==> config.mk <==
export PLATFORM = ihp-sg13g2
export DESIGN_NAME = glb_stream_feeder
export DESIGN_NICKNAME = d
export VERILOG_FILES = /design/src/rtl/pe_pkg.sv /design/src/rtl/feeder_skid_buf.sv /design/src/rtl/glb_stream_feeder.sv
export SDC_FILE = /design/constraint.sdc
export NUM_CORES = 1
export LEC_CHECK = 0
export BUFFER_PORTS_ARGS = -buffer_cell sg13g2_buf_2
export CAP_MARGIN = 20
export CELL_PAD_IN_SITES_DETAIL_PLACEMENT = 0
export CELL_PAD_IN_SITES_GLOBAL_PLACEMENT = 2
export CORE_UTILIZATION = 34
export CTS_CLUSTER_DIAMETER = 150
export DETAILED_ROUTE_END_ITERATION = 8
export GPL_ROUTABILITY_DRIVEN = 1
export PLACE_DENSITY_LB_ADDON = 0.1
export SYNTH_ARGS = -nofsm -noshare
export SYNTH_HDL_FRONTEND = slang
export SYNTH_SLANG_ARGS = --single-unit
==> constraint.sdc <==
create_clock -name clk -period 1.29 [get_ports clk]
set_clock_uncertainty 0.1 [all_clocks]
set_input_delay 0.1935 -clock clk [delete_from_list [all_inputs] [get_ports clk]]
set_output_delay 0.1935 -clock clk [all_outputs]
set_load 0.005 [all_outputs]
==> src/rtl/pe_pkg.sv <==
// Shared widths and FSM encoding for the global-buffer stream feeder.
package pe_pkg;

  localparam int unsigned PE_DATA_WIDTH = 16;
  localparam int unsigned PE_ADDR_WIDTH = 8;
  localparam int unsigned PE_PARA_WIDTH = 8;

  typedef enum logic [1:0] {
    ST_IDLE   = 2'd0,
    ST_START  = 2'd1,
    ST_STREAM = 2'd2,
    ST_DONE   = 2'd3
  } feeder_state_e;

endpackage

==> src/rtl/feeder_skid_buf.sv <==
// Two-entry FIFO-ordered skid buffer between the RAM read port and the PE input.
module feeder_skid_buf
  import pe_pkg::*;
#(
  parameter int unsigned DATA_WIDTH = PE_DATA_WIDTH
) (
  input  logic                  clk,
  input  logic                  rst,
  input  logic                  push,
  input  logic [DATA_WIDTH-1:0] push_data,
  input  logic                  pop,
  output logic [DATA_WIDTH-1:0] head,
  output logic                  full,
  output logic                  empty
);

  logic [DATA_WIDTH-1:0] mem [2];
  logic                  wr_ptr;
  logic                  rd_ptr;
  logic [1:0]            count;

  always_ff @(posedge clk) begin
    if (rst) begin
      mem[0] <= '0;
      mem[1] <= '0;
      wr_ptr <= 1'b0;
      rd_ptr <= 1'b0;
      count  <= '0;
    end else begin
      // Push into a full buffer is only legal together with a pop, so the
      // slot being overwritten is the head that leaves this cycle.
      if (push) begin
        mem[wr_ptr] <= push_data;
        wr_ptr      <= ~wr_ptr;
      end
      if (pop) begin
        rd_ptr <= ~rd_ptr;
      end
      case ({push, pop})
        2'b10:   count <= count + 2'd1;
        2'b01:   count <= count - 2'd1;
        default: count <= count;
      endcase
    end
  end

  assign empty = (count == 2'd0);
  assign full  = (count == 2'd2);

  always_comb begin
    head = '0;
    if (!empty) begin
      head = mem[rd_ptr];
    end
  end

endmodule

==> src/rtl/glb_stream_feeder.sv <==
// Streams cmd_len words from the global buffer RAM into a PE input FIFO.
// Optional FEEDER_CHECKSUM_EN adds a running sum of transferred words.
module glb_stream_feeder
  import pe_pkg::*;
#(
  parameter int unsigned DATA_WIDTH = PE_DATA_WIDTH,
  parameter int unsigned ADDR_WIDTH = PE_ADDR_WIDTH,
  parameter int unsigned PARA_WIDTH = PE_PARA_WIDTH
) (
  input  logic                  clk,
  input  logic                  rst,
  input  logic                  cmd_start,
  input  logic [ADDR_WIDTH-1:0] cmd_base_addr,
  input  logic [PARA_WIDTH-1:0] cmd_len,
  output logic                  cmd_busy,
  output logic                  cmd_done,
  output logic                  ram_rd_en,
  output logic [ADDR_WIDTH-1:0] ram_rd_addr,
  input  logic [DATA_WIDTH-1:0] ram_rd_data,
  output logic                  start_load,
  input  logic                  pe_fifo_full,
  output logic [DATA_WIDTH-1:0] data_out,
`ifdef FEEDER_CHECKSUM_EN
  output logic                  data_out_en,
  output logic [DATA_WIDTH+PARA_WIDTH-1:0] checksum
`else
  output logic                  data_out_en
`endif
);

  feeder_state_e         state_q, state_d;
  logic [ADDR_WIDTH-1:0] addr_q;
  logic [PARA_WIDTH-1:0] len_q;
  logic [PARA_WIDTH-1:0] issued_q;
  logic [PARA_WIDTH-1:0] xfer_q;
  logic                  inflight_q;

  logic                  buf_full, buf_empty;
  logic [DATA_WIDTH-1:0] buf_head;
  logic [1:0]            occ;
  logic                  pop, rd_en, can_issue, accept, last_xfer;

  assign accept    = (state_q == ST_IDLE) && cmd_start;
  assign pop       = !buf_empty && !pe_fifo_full;
  assign occ       = buf_full ? 2'd2 : {1'b0, !buf_empty};
  assign last_xfer = (xfer_q == len_q - PARA_WIDTH'(1));
  // occupancy + inflight - pop < 2, rearranged to avoid unsigned underflow
  assign can_issue = (issued_q < len_q) &&
                     (({1'b0, occ} + {2'b00, inflight_q}) < (3'd2 + {2'b00, pop}));

  always_comb begin
    state_d    = state_q;
    rd_en      = 1'b0;
    start_load = 1'b0;
    cmd_done   = 1'b0;
    case (state_q)
      ST_IDLE: begin
        if (cmd_start) begin
          state_d = (cmd_len == '0) ? ST_DONE : ST_START;
        end
      end
      ST_START: begin
        start_load = 1'b1;
        rd_en      = can_issue;
        state_d    = ST_STREAM;
      end
      ST_STREAM: begin
        rd_en = can_issue;
        if (pop && last_xfer) begin
          state_d = ST_DONE;
        end
      end
      ST_DONE: begin
        cmd_done = 1'b1;
        state_d  = ST_IDLE;
      end
      default: state_d = ST_IDLE;
    endcase
  end

  always_ff @(posedge clk) begin
    if (rst) begin
      state_q    <= ST_IDLE;
      addr_q     <= '0;
      len_q      <= '0;
      issued_q   <= '0;
      xfer_q     <= '0;
      inflight_q <= 1'b0;
    end else begin
      state_q    <= state_d;
      inflight_q <= rd_en;
      if (accept) begin
        addr_q   <= cmd_base_addr;
        len_q    <= cmd_len;
        issued_q <= '0;
        xfer_q   <= '0;
      end else begin
        if (rd_en) begin
          addr_q   <= addr_q + ADDR_WIDTH'(1);
          issued_q <= issued_q + PARA_WIDTH'(1);
        end
        if (pop) begin
          xfer_q <= xfer_q + PARA_WIDTH'(1);
        end
      end
    end
  end

  feeder_skid_buf #(
    .DATA_WIDTH(DATA_WIDTH)
  ) u_skid_buf (
    .clk      (clk),
    .rst      (rst),
    .push     (inflight_q),
    .push_data(ram_rd_data),
    .pop      (pop),
    .head     (buf_head),
    .full     (buf_full),
    .empty    (buf_empty)
  );

  assign cmd_busy    = (state_q != ST_IDLE);
  assign ram_rd_en   = rd_en;
  assign ram_rd_addr = rd_en ? addr_q : '0;
  assign data_out    = buf_head;
  assign data_out_en = pop;

`ifdef FEEDER_CHECKSUM_EN
  always_ff @(posedge clk) begin
    if (rst || accept) begin
      checksum <= '0;
    end else if (pop) begin
      checksum <= checksum + (DATA_WIDTH + PARA_WIDTH)'(buf_head);
    end
  end
`else
`endif

endmodule

==> impl_metrics.csv <==
group,metric,value,unit
outcome,status,"finished with violations",
outcome,violations,"max-fanout violations, negative setup slack",
sta,worst_pin_slew,217,ps
sta,max_freq,609,MHz
route,drtAntennaViolNets,0,
clocking,cts_num_sinks,72,
final_layout,area_delta_synth_final,39.6,%
clocking,htreeDepth,4,
clocking,cts_buffers,17,
critical_path,end_kind,"primary output",
final_layout,drive_above_1_share,22.3,%
final_layout,final_nets,762,
sta,finalCritPeriodShare,127,%
clocking,clkLatencyLatePin,290,ps
placed_design,gp_congestion,0.492,
critical_path,cp.required,1000,ps
final_layout,stdcell_area,10600,µm²
final_layout,n_fill_cell,1336,
critical_path,cp_max_fo,8,
yosys,yosys_register_bits,72,
power_and_ir_drop,p_leak,771,nW
global_route,grt_overflow,0,
global_route,grt_pass1_vias,4021,
sta,rsz0062_at_grt,"true",
critical_path,crit_type,"flop to primary output",
yosys,yosysUniqueCellTypes,37,
yosys,synthMostInstantiatedCell,"nand2_1",
route,firstDrtPassIters,4,
clocking,path_clk_slew,30,ps
power_and_ir_drop,max-vdd-ir-drop,14.4,mV
sta,setup_viol,25,
global_route,grt_max_degree,17,
yosys,ys_warn_count,1,
placed_design,place_ws,-99.2,ps
route,wl,15900,µm
floorplanning,rows,39,
yosys,syn_area,7620,µm²
floorplanning,start_util,34.6,%
final_layout,area.sequential,3540,µm²
route,initialDrtViolationCount,145,
route,num_vias,3733,
power_and_ir_drop,fin_total_pwr,0.00674,W
floorplanning,die_w,185,µm
min_path,min_path_type,"primary input to flop",
global_route,antenna_found_initial,0,
floorplanning,n_tap_cell,0,
floorplanning,fp.dieH,185,µm
sta,slew_headroom,91.3,%
sta,fin_ws,-352,ps
sta,drv_fanout,1,
run,cap_viol_max_count,0,
sta,tns,-5150,ps
yosys,ys.flop_type,"dfrbpq_1",
critical_path,reg2reg_from,"len_q[1]",
yosys,synth_area_leaders,"dfrbpq_1 (46%), nand2_1 (7.0%), a21oi_1 (6.4%)",
min_path,holdCritStartpoint,"cmd_base_addr[4]",
final_layout,multiInputGateArea,3630,µm²
critical_path,worstSetupStartpoint,"len_q[1]",
placed_design,dpl-instance-area,8980,µm²
route,wl_per_cell,21.7,µm
floorplanning,ios,65,
yosys,avgSynthCellArea,15.7,µm²
placed_design,port_buffers,64,
final_layout,antenna_cells,0,
yosys,synth_cells,485,
placed_design,dp_hpwl,12000,µm
clocking,clk_path_buf_depth,2,
critical_path,crit_arrival,1350,ps
sta,timing.final.crit_period,1640,ps
sta,finalHoldViolCount,0,
yosys,synth_area_leader_cell,"dfrbpq_1",
clocking,cts_tree,"built",
final_layout,layout.cells.non_filler,732,
clocking,root_buffer,"buf_8",
critical_path,startpoint_type,"flop",
global_route,grt.total_usage,6.41,%
floorplanning,coreArea,22000,µm²
floorplanning,die-area,34100,µm²
sta,drv_slew,0,
route,drc_errors,0,
global_route,grt_pass1_wl,24900,µm
placed_design,placed_cells,670,
yosys,synth_common_cells,"nand2_1 (74), dfrbpq_1 (72), a21oi_1 (54)",
yosys,synth.top_cell.area_share,46.3,%
route,viasPerCell,5.10,
yosys,synth-seq-area-share,46.3,%
power_and_ir_drop,p_per_area,634,nW/µm²
[final cells by class]
type | instances | share of cell area [%]
inverter | 17 | 0.921
multi-input combinational | 356 | 34.1
tie | 72 | 4.91
clock inverter | 8 | 0.409
timing repair buffer | 190 | 19.3
clock buffer | 17 | 7.05
sequential | 72 | 33.3
[kinds of logic after synthesis]
group | count (synthesis) | synth area share [%]
XOR/XNOR | 22 | 4.19
buffers and inverters | 56 | 7.64
AND/OR/NAND/NOR | 236 | 27.4
flip-flops | 72 | 46.3
multiplexers | 19 | 4.52
other | 1 | 0.0953
AO/OA/AOI/OAI | 79 | 9.86
[cell usage in the layout (no fill, tap or decap), types with 3 or more instances in the layout]
master,n
nand2b_1,29
o21ai_1,16
xnor2_1,14
or3_2,4
and4_1,3
and2_1,6
a21oi_2,11
nor3_2,5
a21oi_1,44
tiehi,72
nor4_1,10
buf_2,85
xor2_1,8
nor2b_1,23
nor2_1,29
buf_1,62
dlygate4sd3_1,23
mux2_1,19
nand3_1,14
dfrbpq_2,6
or2_1,5
dfrbpq_1,66
inv_1,24
a221oi_1,3
nand4_1,9
nor4_2,3
nand2_1,74
nor2_2,10
nor2b_2,3
buf_8,16
buf_16,17
a22oi_1,3
[critical path: stages (launching register included)]
cell      delay [ps]
dfrbpq_1         180
nor2b_2           90
o21ai_1          110
a221oi_1         110
o21ai_1          210
buf_4            190
inv_4             30
and2_1            70
buf_2             70
[stage by stage]
step           util (%)  hold WS (ps)
4_1_cts            46.9          8.69
2_1_floorplan         -           178
6_report           48.3          25.9
3_5_place_dp       40.8           191
5_1_grt            48.3          12.6
3_3_place_gp       40.8           188
[metal layers]
metal   track usage, %  up-vias  share of wire, %  wire length (µm)
Metal5               0        -                 0                 0
Metal1               -     2101                 -                 -
Metal3            10.3       33                43              6870
Metal4               0        0              0.93               147
Metal2            15.9     1599                56              8860
[flip-flops by register name (all words and copies together) (netlist names), named ones only]
signal / flops
xfer_q: 8
addr_q: 8
u_skid_buf.count: 2
inflight_q: 1
issued_q: 8
state_q: 2
len_q: 8
u_skid_buf.rd_ptr: 1
u_skid_buf.mem: 32
u_skid_buf.wr_ptr: 1
[what timing repair did]
action                                 CTS  global route
pin swaps                                8            13
setup endpoints to repair               43            47
resized for setup                       29            47
setup buffers                            6            12
endpoints found under the hold margin   38             0
hold buffers                            25             0
[final timing paths]
kind	endpoint	slack, ps	depth (start not counted)
setup / recovery	ram_rd_addr[4]	-350	8
hold / removal	addr_q[4]	30	3
setup reg to reg	issued_q[6]	-330	11
hold reg to reg	u_skid_buf.mem[0][5]	200	2
[report_power, final]
part / switching, W / internal, W
clock: 0.000804 / 0.00187
combinational: 0.000398 / 0.000450
sequential: 0.0000533 / 0.00317
total: 0.00126 / 0.00549
(Power assumes the default switching activity.)
